`config.mk`:
```
export PLATFORM = ihp-sg13g2
export DESIGN_NAME = moore_pattern_fsm
export DESIGN_NICKNAME = d
export VERILOG_FILES = /design/src/rtl/moore_fsm_pkg.sv /design/src/rtl/sat_counter.sv /design/src/rtl/moore_pattern_fsm.sv
export SDC_FILE = /design/constraint.sdc
export NUM_CORES = 1
export LEC_CHECK = 0
export BUFFER_PORTS_ARGS = -buffer_cell sg13g2_buf_2
export CAP_MARGIN = 20
export CORE_ASPECT_RATIO = 0.8
export CORE_MARGIN = 30
export CORE_UTILIZATION = 45
export CTS_CLUSTER_DIAMETER = 50
export CTS_CLUSTER_SIZE = 8
export DETAILED_ROUTE_END_ITERATION = 10
export PLACE_DENSITY = 0.68
export SLEW_MARGIN = 20
export SYNTH_ARGS = -nofsm -noshare
export SYNTH_HDL_FRONTEND = slang
export SYNTH_HIERARCHICAL = 1
export SYNTH_SLANG_ARGS = --single-unit
```
`constraint.sdc`:
```
create_clock -name Clk -period 1.5 [get_ports Clk]
set_input_delay 0.15 -clock Clk [delete_from_list [all_inputs] [get_ports Clk]]
set_output_delay 0.15 -clock Clk [all_outputs]
set_load 0.01 [all_outputs]
```
`src/rtl/moore_fsm_pkg.sv`:
```
// Shared definitions for the serial pattern detectors: state encoding, parameter limits,
// state-width helper and the prefix/suffix match test used by the next-state logic.
package moore_fsm_pkg;

    localparam int MAX_LEN   = 16;
    localparam int MIN_LEN   = 2;
    localparam int MAX_CNT_W = 32;
    localparam int MIN_CNT_W = 1;
    localparam int SW_MAX    = 5;

    // State index k = number of pattern prefix bits currently matched.
    typedef enum logic [SW_MAX-1:0] {
        S0,  S1,  S2,  S3,  S4,  S5,  S6,  S7,  S8,
        S9,  S10, S11, S12, S13, S14, S15, S16
    } st_t;

    function automatic int sw(input int len);
        return $clog2(len + 1);
    endfunction

    // hist[0] is the bit received just before x. pat is left-aligned: pat[MAX_LEN-1] is
    // the first pattern bit. True when the last k bits (ending with x) equal the k-bit prefix.
    function automatic logic pfx_match(input logic [MAX_LEN-2:0] hist,
                                       input logic               x,
                                       input logic [MAX_LEN-1:0] pat,
                                       input int                 k);
        logic [MAX_LEN-1:0] win;
        logic [MAX_LEN-1:0] pfx;
        logic [MAX_LEN-1:0] mask;
        win  = {hist, x};
        pfx  = pat >> (MAX_LEN - k);
        mask = ~({MAX_LEN{1'b1}} << k);
        if (k < 1 || k > MAX_LEN) begin
            return 1'b0;
        end
        return ((win ^ pfx) & mask) == '0;
    endfunction

endpackage

```
`src/rtl/sat_counter.sv`:
```
// Saturating up-counter: holds at all-ones instead of wrapping; clear beats increment.
// Count updates one cycle after inc/clr; sat is a pure decode of the count.
module sat_counter #(
    parameter int W = 8
) (
    input  logic         Clk,
    input  logic         Reset,
    input  logic         inc,
    input  logic         clr,
    output logic [W-1:0] count,
    output logic         sat
);

    assign sat = &count;

    always_ff @(posedge Clk) begin
        if (Reset || clr) begin
            count <= '0;
        end else if (inc && !sat) begin
            count <= count + W'(1);
        end
    end

endmodule

```
`src/rtl/moore_pattern_fsm.sv`:
```
// Moore serial detector: outp is high while the last PAT_LEN enabled bits equal a loadable pattern.
// outp rises the cycle after the completing bit; En=0 freezes state, history and counting.
module moore_pattern_fsm
    import moore_fsm_pkg::*;
#(
    parameter int                 PAT_LEN = 4,
    parameter logic [PAT_LEN-1:0] PATTERN = 4'b1011,
    parameter int                 CNT_W   = 8
) (
    input  logic                    Clk,
    input  logic                    Reset,
    input  logic                    En,
    input  logic                    X,
    input  logic                    Pat_Load,
    input  logic [PAT_LEN-1:0]      Pat_In,
    input  logic                    Overlap,
    input  logic                    Cnt_Clr,
    output logic                    outp,
    output logic [sw(PAT_LEN)-1:0]  Estado_Salida,
    output logic [CNT_W-1:0]        Match_Count,
    output logic                    Cnt_Sat
);

    localparam int  SW      = sw(PAT_LEN);
    localparam st_t S_MATCH = st_t'(SW_MAX'(PAT_LEN));

    st_t                state;
    st_t                state_nxt;
    logic [PAT_LEN-1:0] pattern;
    logic [PAT_LEN-2:0] hist;
    logic [MAX_LEN-2:0] hist_ext;
    logic [MAX_LEN-1:0] pat_al;
    logic               cnt_inc;
    int                 limit;
    int                 nxt_k;

    always_ff @(posedge Clk) begin
        if (Reset) begin
            state <= S0;
        end else if (Pat_Load) begin
            state <= S0;
        end else if (En) begin
            state <= state_nxt;
        end
    end

    always_ff @(posedge Clk) begin
        if (Reset) begin
            pattern <= PATTERN;
            hist    <= '0;
        end else if (Pat_Load) begin
            pattern <= Pat_In;
            hist    <= '0;
        end else if (En) begin
            hist    <= (PAT_LEN-1)'({hist, X});
        end
    end

    // Longest pattern prefix that is a suffix of the received stream, never longer than
    // state+1; leaving S_MATCH without overlap only the new bit may start a fresh match.
    always_comb begin
        hist_ext                     = '0;
        hist_ext[PAT_LEN-2:0]        = hist;
        pat_al                       = '0;
        pat_al[MAX_LEN-1 -: PAT_LEN] = pattern;
        if (state == S_MATCH) begin
            limit = Overlap ? PAT_LEN : 1;
        end else begin
            limit = int'(state) + 1;
        end
        nxt_k = 0;
        for (int k = 1; k <= MAX_LEN; k++) begin
            if (k <= limit && pfx_match(hist_ext, X, pat_al, k)) begin
                nxt_k = k;
            end
        end
        state_nxt = st_t'(SW_MAX'(nxt_k));
    end

    assign outp          = (state == S_MATCH);
    assign Estado_Salida = SW'(state);
    assign cnt_inc       = En && !Pat_Load && (state_nxt == S_MATCH);

    sat_counter #(
        .W (CNT_W)
    ) u_match_cnt (
        .Clk   (Clk),
        .Reset (Reset),
        .inc   (cnt_inc),
        .clr   (Cnt_Clr),
        .count (Match_Count),
        .sat   (Cnt_Sat)
    );

endmodule
```
==> results.md, run 1 <==
| Item | Reported | Unit |
|:---|:---|:---|
| Clock Skews | 0.00138 | ns |
| Number of max-capacitance violations reported | 0 | - |
| Tap cells | 0 | - |
| Vias in the first global route | 1456 | - |
| Mean instance size in the synthesized netlist | 14.4 | sq um |
| 1st-pass router iterations | 4 | - |
| RSZ-0062 raised after global routing | false | - |
| Metal4 Routed Length | 63 | microns |
| X dimension of the die | 147 | microns |
| # rows | 18 | - |
| Count of different cell masters after synthesis | 30 | - |
| Longest individual stage delay on the worst path | 0.27 | ns |
| Area of the die | 0.0190 | sq mm |
| Hold Fails Final Rpt | 0 | - |
| Buffers added on ports | 23 | - |
| Count of mapped cells out of synthesis | 189 | - |
| Ratio of total power to cell area | 335 | mW/mm^2 |
| Number of top-level design ports | 24 | - |
| Worst slew margin | 88.5 | % |
| Antenna violations before repair | 0 | - |
| Combined area of all synthesized cells | 0.00272 | sq mm |
| Layout overhead on the synthesized area | 14.2 | % |
| Critical setup path kind | reg2reg | - |
| Seq/Total Area, Yosys | 36.0 | % |
| Final global-route overflow total | 0 | - |
| Area inside the core boundary | 0.00588 | sq mm |
| Standard cell with the maximum stage delay on the critical path | and4_2 | - |
| Largest driver fanout on the critical path | 7 | - |
| Total Routing Usage GR | 3.83 | % |
| Count of synthesis-stage warnings from yosys | 4 | - |
| Worst-Skew Late Latency | 0.19 | ns |
| Maximum buffer depth of the clock tree | 2 | - |
| Clock sinks | 20 | - |
| Wire per inst | 21.8 | microns |
| Total Nets Final | 252 | - |
| Layout Cell Area excl Fill | 0.00310 | sq mm |
| Total instance count after detailed placement | 234 | - |
| Required time of the worst setup path | 1.57 | ns |
| Metal3 wirelength from detailed routing | 2.63 | mm |
| CP Launch Type | register | - |
| Clock tree from TritonCTS | built | - |
| Antenna Violating Nets Remaining | 0 | - |
| Number of hold buffers added after CTS | 0 | - |
| Crit path cell chain | xor2_1 -> nor4_1 -> nand2_1 -> nor4_2 -> and4_2 -> and4_1 -> nor3_1 | - |
| Clock root buffer | buf_4 | - |
| Min Tclk post-route | 1.39 | ns |
| Setup TNS Final | 0 | ns |
| Pins over their fanout limit | 0 | - |
| Buffers & Inverters on Critical Path | 0 | - |
| Global-route wire length before repair | 8.32 | mm |
| Part of the total power dissipated in combinational logic | 7.4 | % |
| Total detailed-routing wirelength | 5.20 | mm |
| Run status | completed | - |
| Crit path DAT | 1.46 | ns |
| Transition time at the pin with the least slew margin | 0.288 | ns |
| Number of synthesized register bits | 20 | - |
| DR vias | 1451 | - |
| Via-per-instance ratio | 6.07 | - |
| Filler-free cell count of the finished design | 239 | - |
| Cell family with most CP delay | simple AND/OR/NAND/NOR gates | - |
| Deepest level of the CTS H-tree | 2 | - |
| Count of antenna diodes in the layout | 0 | - |
| Setup-failing EPs final | 0 | - |
| Largest net degree at the start of global routing | 9 | - |
| Peak supply drop | 2.26 | mV |
| Most frequent cells in the layout | buf_2, nand2_1, dfrbpq_1, tiehi, buf_1 | - |
| Fraction of power consumed by the clock network | 22.7 | % |
| Critical Path End Type | register | - |
| Die height | 130 | microns |
| Detailed router's first-iteration violation count | 42 | - |
| Most common cell after layout, fill and taps aside | buf_2 | - |
| Net switching component of the power | 162 | uW |
| Area of placed instances | 0.00303 | sq mm |
| Routability Congestion | 0.498 | - |
| Starting density of the core | 46.2 | % |
| Clock Pin Slew Worst Setup and Hold Paths | 0.04 | ns |
| Final cycle utilization of the critical path | 92.4 | % |
| Pins Over Slew Limit | 0 | - |
| Net switching fraction of the power | 15.6 | % |
| Internal Pwr Total | 878 | uW |
| Drt drc | 0 | - |
| Placed wire-length estimate after detailed placement | 4.22 | mm |
| Metal2 wire length | 2.51 | mm |
| Fraction of power consumed by sequential logic | 69.9 | % |
| Number of buffers created by CTS | 5 | - |
| Static Leakage | 0.182 | uW |
| Top achievable clock speed | 721 | MHz |
| Fraction of final layout cells with drive strength greater than 1 | 14.2 | % |
| Worst min path class | in2reg | - |
[cells in the mapped netlist]
cell / number / area, sq um
nand3_1: 8 / 72.6
nor4_2: 1 / 21.8
xor2_1: 15 / 218
and3_1: 3 / 38.1
a21o_1: 1 / 12.7
buf_4: 2 / 29.0
inv_1: 3 / 16.3
tiehi: 2 / 14.5
nand2b_1: 4 / 36.3
nor2b_1: 2 / 18.1
or2_1: 9 / 81.6
nor2_1: 8 / 58.1
nand3b_1: 2 / 25.4
a221oi_1: 6 / 87.1
and2_1: 6 / 54.4
and4_1: 5 / 72.6
or4_1: 2 / 29.0
a21oi_1: 16 / 145
buf_8: 3 / 70.8
nor3_1: 9 / 81.6
nand2_1: 22 / 160
a22oi_1: 1 / 10.8
nor4_1: 6 / 65.3
nand4_1: 5 / 54.4
buf_2: 5 / 45.4
inv_2: 1 / 7.26
dfrbpq_1: 20 / 980
mux2_1: 3 / 54.4
o21ai_1: 11 / 99.8
buf_1: 8 / 58.1
[metrics by stage]
stage                     power [uW]  util (%)  hold WS, ns  worst slack [ns]
after global placement           810      51.5        0.328             0.108
final                           1040      52.8        0.129             0.114
after CTS                       1050      52.7        0.129            0.0935
after global routing            1070      52.8        0.126           0.00145
after floorplan                  794         -        0.203            0.0674
after detailed placement         812      51.5        0.331            0.0841
[kinds of logic (layout without fill, tap and decap cells)]
group	count (synthesis)	in the layout	share of synthesized area, %
compound gates	35	35	13.1
xor+xnor	15	15	8.01
buf+inv	22	54	8.34
flops	20	20	36.0
mux	3	3	2.00
other cells	2	20	0.534
simple gates	92	92	32.0
[worst paths after layout]
path                                          start                           endpoint  slack, ns  cells past startpoint
setup / recovery               hist[0]$_SDFFE_PP0P_  u_match_cnt/count[6]$_SDFFE_PP0P_       0.11                      7
hold / removal                                Reset            pattern[2]$_SDFFE_PP0P_       0.13                      2
setup reg to reg               hist[0]$_SDFFE_PP0P_  u_match_cnt/count[6]$_SDFFE_PP0P_       0.11                      7
hold reg to reg   u_match_cnt/count[7]$_SDFFE_PP0P_  u_match_cnt/count[7]$_SDFFE_PP0P_       0.35                      2
[final cells by class]
| class | count | area, sq um |
|---|---|---|
| Inverter | 4 | 23.6 |
| Multi-Input combinational cell | 145 | 1510 |
| Timing Repair Buffer | 45 | 372 |
| Clock buffer | 5 | 72.6 |
| Sequential cell | 20 | 980 |
| Tie cell | 20 | 145 |
| Fill cell | 363 | 2780 |
[routing by layer]
| metal | up-vias | track usage (%) | part of all wire [%] |
|---|---|---|---|
| Metal1 | 757 | - | - |
| Metal2 | 677 | 8.84 | 48 |
| Metal3 | 17 | 6.75 | 51 |
| Metal4 | 0 | 0 | 1.2 |
| Metal5 | - | 0 | 0 |
[power groups by stage]
| stage | registers, uW | logic (uW) | clock network, uW |
|---|---|---|---|
| 3_3_place_gp | 735 | 74.8 | 0 |
| 5_1_grt | 727 | 85.5 | 262 |
| 2_1_floorplan | 734 | 59.9 | 0 |
| 3_5_place_dp | 736 | 75.8 | 0 |
| 4_1_cts | 727 | 76.1 | 242 |
| 6_report | 728 | 76.5 | 236 |
[timing repair]
item / in CTS / in global routing
setup endpoints to repair: 0 / 3
setup buffers: 0 / 0
resized for setup: 0 / 2
[flip-flops by register name, summed over array words and instances (netlist names)]
name and count:
u_match_cnt/count 8, pattern 4, hist 3, state 5
No activity file was read; power rests on OpenSTA's default activity.
==> run 2: changes to the inputs <==
PLACE_DENSITY = 0.65   (was 0.68)
clock period = 1.3 ns   (was 1.5 ns; I/O delays follow)
==> run 2 against run 1 <==
  * The flow now finishes with violations (setup timing)
  * Utilization is 5.8 points higher
  * Critical endpoint is now state[2]$_SDFFE_PP0P_
  * Cell area rose by 11%
  * Die area unchanged
  * Clock skew increased by 0.0021 ns
  * Register-to-register slack worse by 0.14 ns
  * Largest cell class unchanged
  * Count of clock-buffer cells in the layout unchanged
  * Global-route usage is 0.25 points higher
  * Final cell count up 9.2%
  * Clock power increased by 16%
  * Largest power group unchanged
  * Via count up 6.4%
  * Sequential power grew 16%
  * Non-clock buffer count up 22
==> results.md, run 2 (synthesized netlist as in run 1, its figures left out) <==
| Item | Reported | Unit |
|:---|:---|:---|
| Clock sinks | 20 | - |
| Pins over their fanout limit | 0 | - |
| Run status | finished, violations left | - |
| Tap cells | 0 | - |
| Number of max-capacitance violations reported | 0 | - |
| Global-route wire length before repair | 8.85 | mm |
| Worst setup path endpoint | state[2]$_SDFFE_PP0P_ | - |
| Area of the die | 0.0190 | sq mm |
| Total Nets Final | 274 | - |
| Vias in the first global route | 1520 | - |
| R2R setup slack | -0.02 | ns |
| Flip-flop count of the largest register after layout | 8 | - |
| Largest driver fanout on the critical path | 4 | - |
| Fill cell instance count of the final layout | 339 | - |
| Placed wire-length estimate after detailed placement | 4.37 | mm |
| Clock Skews | 0.00344 | ns |
| Final global-route overflow total | 0 | - |
| Number of hold buffers added after CTS | 0 | - |
| Part of the total power dissipated in combinational logic | 8.8 | % |
| Setup TNS Final | -0.0566 | ns |
| Worst min path class | in2reg | - |
| Min Tclk post-route | 1.32 | ns |
| Setup-failing EPs final | 5 | - |
| Register ranked first by flip-flop count | u_match_cnt/count | - |
| Total detailed-routing wirelength | 5.86 | mm |
| Total instance count after detailed placement | 243 | - |
| Fraction of power consumed by sequential logic | 68.9 | % |
| Ratio of total power to cell area | 356 | mW/mm^2 |
| Most common cell after layout, fill and taps aside | buf_1 | - |
| Antenna Violating Nets Remaining | 0 | - |
| Required time of the worst setup path | 1.34 | ns |
| Net switching fraction of the power | 16.1 | % |
| Fraction of final layout cells with drive strength greater than 1 | 24.9 | % |
| Worst slew margin | 90.2 | % |
| Routability Congestion | 0.496 | - |
| Count of antenna diodes in the layout | 0 | - |
| Violated checks | setup timing | - |
| Static Leakage | 0.165 | uW |
| Crit path DAT | 1.37 | ns |
| Clock tree from TritonCTS | built | - |
| Antenna violations before repair | 0 | - |
| Fraction of power consumed by the clock network | 22.4 | % |
| Area of placed instances | 0.00310 | sq mm |
| Starting density of the core | 46.2 | % |
| Pins Over Slew Limit | 0 | - |
| Transition time at the pin with the least slew margin | 0.247 | ns |
| Critical Path End Type | register | - |
| RSZ-0062 raised after global routing | true | - |
| Area inside the core boundary | 0.00588 | sq mm |
| Layout overhead on the synthesized area | 26.6 | % |
| Detailed router's first-iteration violation count | 61 | - |
| Number of top-level design ports | 24 | - |
| Most frequent cells in the layout | buf_1, buf_2, nand2_1 | - |
| Net switching component of the power | 197 | uW |
| Clock Pin Slew Worst Setup and Hold Paths | 0.04 | ns |
| Number of buffers created by CTS | 5 | - |
| Wire per inst | 22.4 | microns |
| Via-per-instance ratio | 5.92 | - |
| Length in cells of the worst reg-to-reg path | 6 | - |
| CP Launch Type | register | - |
| Largest net degree at the start of global routing | 9 | - |
| Total Routing Usage GR | 4.08 | % |
| Registers with the most flip-flops | u_match_cnt/count: 8 flops, state: 5 flops, pattern: 4 flops | - |
| Post-route total power | 1220 | uW |
| Hold Fails Final Rpt | 0 | - |
| X dimension of the die | 147 | microns |
| Filler-free cell count of the finished design | 261 | - |
| Peak supply drop | 7.27 | mV |
| Drt drc | 0 | - |
| # rows | 18 | - |
| Post-route worst setup slack | -0.0245 | ns |
| Origin of the worst setup path | pattern[2]$_SDFFE_PP0P_ | - |
| 1st-pass router iterations | 4 | - |
| Critical setup path kind | reg2reg | - |
| Layout Cell Area excl Fill | 0.00344 | sq mm |
| Die height | 130 | microns |
| Internal Pwr Total | 1030 | uW |
| Maximum buffer depth of the clock tree | 2 | - |
| Buffers added on ports | 23 | - |
| Worst flop-to-flop path startpoint | pattern[2]$_SDFFE_PP0P_ | - |
| Top achievable clock speed | 755 | MHz |
| Endpoint of the most critical register-to-register path | state[2]$_SDFFE_PP0P_ | - |
| Deepest level of the CTS H-tree | 2 | - |
| Worst-Skew Late Latency | 0.19 | ns |
| Final cycle utilization of the critical path | 102 | % |
| Clock root buffer | buf_4 | - |
| DR vias | 1544 | - |
## run 2: changes by cell type in the layout (fill, tap and decap cells not counted), moves of 4 or more
cell,previous run,this run
nor3_1,9,4
nor3_2,0,5
buf_1,20,35
nor2_2,0,4
dfrbpq_2,0,8
dfrbpq_1,20,12
nor2_1,8,4
## run 2: power groups by stage
stage | Sequential (uW) | Combinational, uW | Clock [uW]
floorplan | 847 | 69.4 | 0
global placement | 849 | 85.8 | 0
detailed placement | 850 | 88.4 | 0
CTS | 843 | 92.3 | 285
global route | 843 | 116 | 307
finish | 844 | 107 | 274
## run 2: cell type report
type | instances | area (sq um) | area share (%)
multi-input combinational | 145 | 1610 | 46.9
sequential | 20 | 994 | 28.9
timing repair buffer | 67 | 593 | 17.2
tie | 20 | 145 | 4.22
inverter | 4 | 23.6 | 0.685
clock buffer | 5 | 72.6 | 2.11
## run 2: worst max-delay path: stages, from the launching register on
cell and delay, ns:
dfrbpq_2 0.20, buf_2 0.08, or4_1 0.18, or4_1 0.26, nor4_2 0.19, a221oi_1 0.10, a221oi_1 0.16
## run 2: worst min-delay path by stage
stage / endpoint / cells past startpoint / start
6_report: pattern[2]$_SDFFE_PP0P_ / 3 / Pat_In[2]
4_1_cts: pattern[2]$_SDFFE_PP0P_ / 3 / Pat_In[2]
3_3_place_gp: pattern[2]$_SDFFE_PP0P_ / 3 / Pat_In[2]
3_5_place_dp: pattern[2]$_SDFFE_PP0P_ / 3 / Pat_In[2]
2_1_floorplan: pattern[2]$_SDFFE_PP0P_ / 1 / Reset
5_1_grt: pattern[2]$_SDFFE_PP0P_ / 3 / Pat_In[2]
## run 2: metal layers
| metal | wire [microns] | up-vias | global-route usage, % |
|---|---|---|---|
| Metal5 | 0 | - | 0 |
| Metal4 | 169 | 0 | 0 |
| Metal3 | 2450 | 39 | 6.24 |
| Metal2 | 3240 | 700 | 10.7 |
| Metal1 | - | 805 | - |
## run 2: per-stage QoR
step	setup slack (ns)	hold WS, ns	utilization [%]
after floorplan	-0.0594	0.183	-
after global placement	-0.00745	0.308	52.7
after detailed placement	-0.0656	0.310	52.7
after CTS	-0.0128	0.110	55.4
after global routing	-0.0867	0.109	58.5
final	-0.0245	0.117	58.5
## run 2: what timing repair did
item | in CTS | in global routing
pin swaps | 5 | 18
setup endpoints to repair | 6 | 11
gates resized for setup | 10 | 24
setup buffers | 7 | 7
cloned | 0 | 0
==> run 3: changes to the inputs <==
CTS_CLUSTER_DIAMETER = 200   (was 50)
SKIP_LAST_GASP = 1   (was not set)
SLEW_MARGIN = 40   (was 20)
==> run 3 against run 2 <==
  * Maximum frequency shrank 0.26%
  * Cell area shrank 0.69%
  * Combinational power is essentially flat
  * The flow still finishes with violations (setup timing)
  * Total power shrank 0.17%
  * Highest routed layer unchanged
  * Die area is the same
  * Non-clock buffer count is the same
  * Clock power is essentially flat
==> results.md, run 3 (synthesized netlist as in run 1, its figures left out) <==
| Item | Reported | Unit |
|:---|:---|:---|
| Maximum buffer depth of the clock tree | 2 | - |
| Registers with the most flip-flops | u_match_cnt/count: 8 flops, state: 5 flops, pattern: 4 flops | - |
| Fill cell instance count of the final layout | 343 | - |
| Min Tclk post-route | 1.33 | ns |
| Clock root buffer | buf_4 | - |
| Metal2 wire length | 3.14 | mm |
| Area of the die | 0.0190 | sq mm |
| Critical setup path kind | reg2reg | - |
| Transition time at the pin with the least slew margin | 0.248 | ns |
| Clock Pin Slew Worst Setup and Hold Paths | 0.04 | ns |
| Global-route wire length before repair | 8.85 | mm |
| Largest driver fanout on the critical path | 4 | - |
| Number of max-capacitance violations reported | 0 | - |
| Critical Path End Type | register | - |
| Layout overhead on the synthesized area | 25.8 | % |
| Worst min path class | in2reg | - |
| Wire per inst | 22.2 | microns |
| Metal3 wirelength from detailed routing | 2.45 | mm |
| CP Launch Type | register | - |
| Via-per-instance ratio | 6.03 | - |
| Setup-failing EPs final | 3 | - |
| Static Leakage | 0.166 | uW |
| Total detailed-routing wirelength | 5.79 | mm |
| Largest net degree at the start of global routing | 9 | - |
| Number of buffers created by CTS | 5 | - |
| Multi-input combinational cell area | 0.00159 | sq mm |
| Clock Skews | 0.00343 | ns |
| Number of top-level design ports | 24 | - |
| Detailed router's first-iteration violation count | 65 | - |
| Placed wire-length estimate after detailed placement | 4.37 | mm |
| Final global-route overflow total | 0 | - |
| RSZ-0062 raised after global routing | true | - |
| Fraction of final layout cells with drive strength greater than 1 | 23.8 | % |
| Peak supply drop | 7.26 | mV |
| 1st-pass router iterations | 4 | - |
| Register ranked first by flip-flop count | u_match_cnt/count | - |
| Tap cells | 0 | - |
| Worst-Skew Late Latency | 0.19 | ns |
| Clock tree from TritonCTS | built | - |
| Most common cell after layout, fill and taps aside | buf_1 | - |
| Total instance count after detailed placement | 243 | - |
| Most frequent cells in the layout | buf_1, buf_2, nand2_1 | - |
| X dimension of the die | 147 | microns |
| Top achievable clock speed | 753 | MHz |
| Buffers added on ports | 23 | - |
| Routability Congestion | 0.496 | - |
| Count of antenna diodes in the layout | 0 | - |
| Deepest level of the CTS H-tree | 2 | - |
| DR vias | 1574 | - |
| Drt drc | 0 | - |
| Worst slew margin | 90.1 | % |
| Hold Fails Final Rpt | 0 | - |
| # rows | 18 | - |
| Setup TNS Final | -0.0452 | ns |
| Pins Over Slew Limit | 0 | - |
| Area inside the core boundary | 0.00588 | sq mm |
| Crit path DAT | 1.37 | ns |
| Filler-free cell count of the finished design | 261 | - |
| Starting density of the core | 46.2 | % |
| Post-route worst setup slack | -0.0280 | ns |
| Vias in the first global route | 1520 | - |
| Ratio of total power to cell area | 358 | mW/mm^2 |
| Required time of the worst setup path | 1.34 | ns |
| Flip-flop count of the largest register after layout | 8 | - |
| Sequential cell area in the final layout | 994 | sq um |
| Pins over their fanout limit | 0 | - |
| Final cycle utilization of the critical path | 102 | % |
| Clock sinks | 20 | - |
| Violated checks | setup timing | - |
| Metal4 Routed Length | 202 | microns |
| Total Routing Usage GR | 4.08 | % |
| Run status | finished, violations left | - |
| Antenna violations before repair | 0 | - |
| Die height | 130 | microns |
| Total Nets Final | 274 | - |
| Antenna Violating Nets Remaining | 0 | - |
[run 3: routing by layer]
layer,part of all wire [%],vias up,GRT usage [%]
Metal1,-,804,-
Metal2,54,722,10.7
Metal3,42,48,6.24
Metal4,3.5,0,0
Metal5,0,-,0
[run 3: stage by stage]
stage | hold slack [ns] | util (%) | setup slack, ns | total power [uW] | area, sq um
after floorplan | 0.183 | - | -0.0594 | 916 | 2880
after global placement | 0.308 | 52.7 | -0.00745 | 935 | 3100
after detailed placement | 0.310 | 52.7 | -0.0656 | 938 | 3100
after CTS | 0.110 | 55.4 | -0.0128 | 1220 | 3260
after global routing | 0.109 | 58.1 | -0.0887 | 1260 | 3420
final | 0.117 | 58.1 | -0.0280 | 1220 | 3420
[run 3: critical path: stages, from the launching register on]
cell and delay [ns]:
dfrbpq_2 0.20, buf_2 0.08, or4_1 0.18, or4_1 0.26, nor4_2 0.19, a221oi_1 0.11, a221oi_1 0.16
[run 3: final timing paths]
kind                                     start  cells past startpoint  slack, ns                                end
min reg2reg  u_match_cnt/count[3]$_SDFFE_PP0P_                      1       0.36  u_match_cnt/count[3]$_SDFFE_PP0P_
min                                  Pat_In[2]                      3       0.12            pattern[2]$_SDFFE_PP0P_
max                    pattern[2]$_SDFFE_PP0P_                      6      -0.03              state[2]$_SDFFE_PP0P_
max reg2reg            pattern[2]$_SDFFE_PP0P_                      6      -0.03              state[2]$_SDFFE_PP0P_
[run 3: area by class of cell]
class	count	share of cell area, %
clock buffer	5	2.12
inverter	4	0.690
multi-input combinational	145	46.5
sequential	20	29.1
tie	20	4.25
timing repair buffer	67	17.4
[run 3: timing repair]
item / CTS / global route
gates resized for setup: 10 / 21
setup buffers: 7 / 7
pin swaps: 5 / 18
setup endpoints to repair: 6 / 11
hold buffers: 0 / 0
hold endpoints to repair: 0 / 0
[run 3: report_power, final]
part,internal [uW],switching [uW]
combinational,49.5,56.6
clock,141,132
sequential,836,7.38
total,1030,196
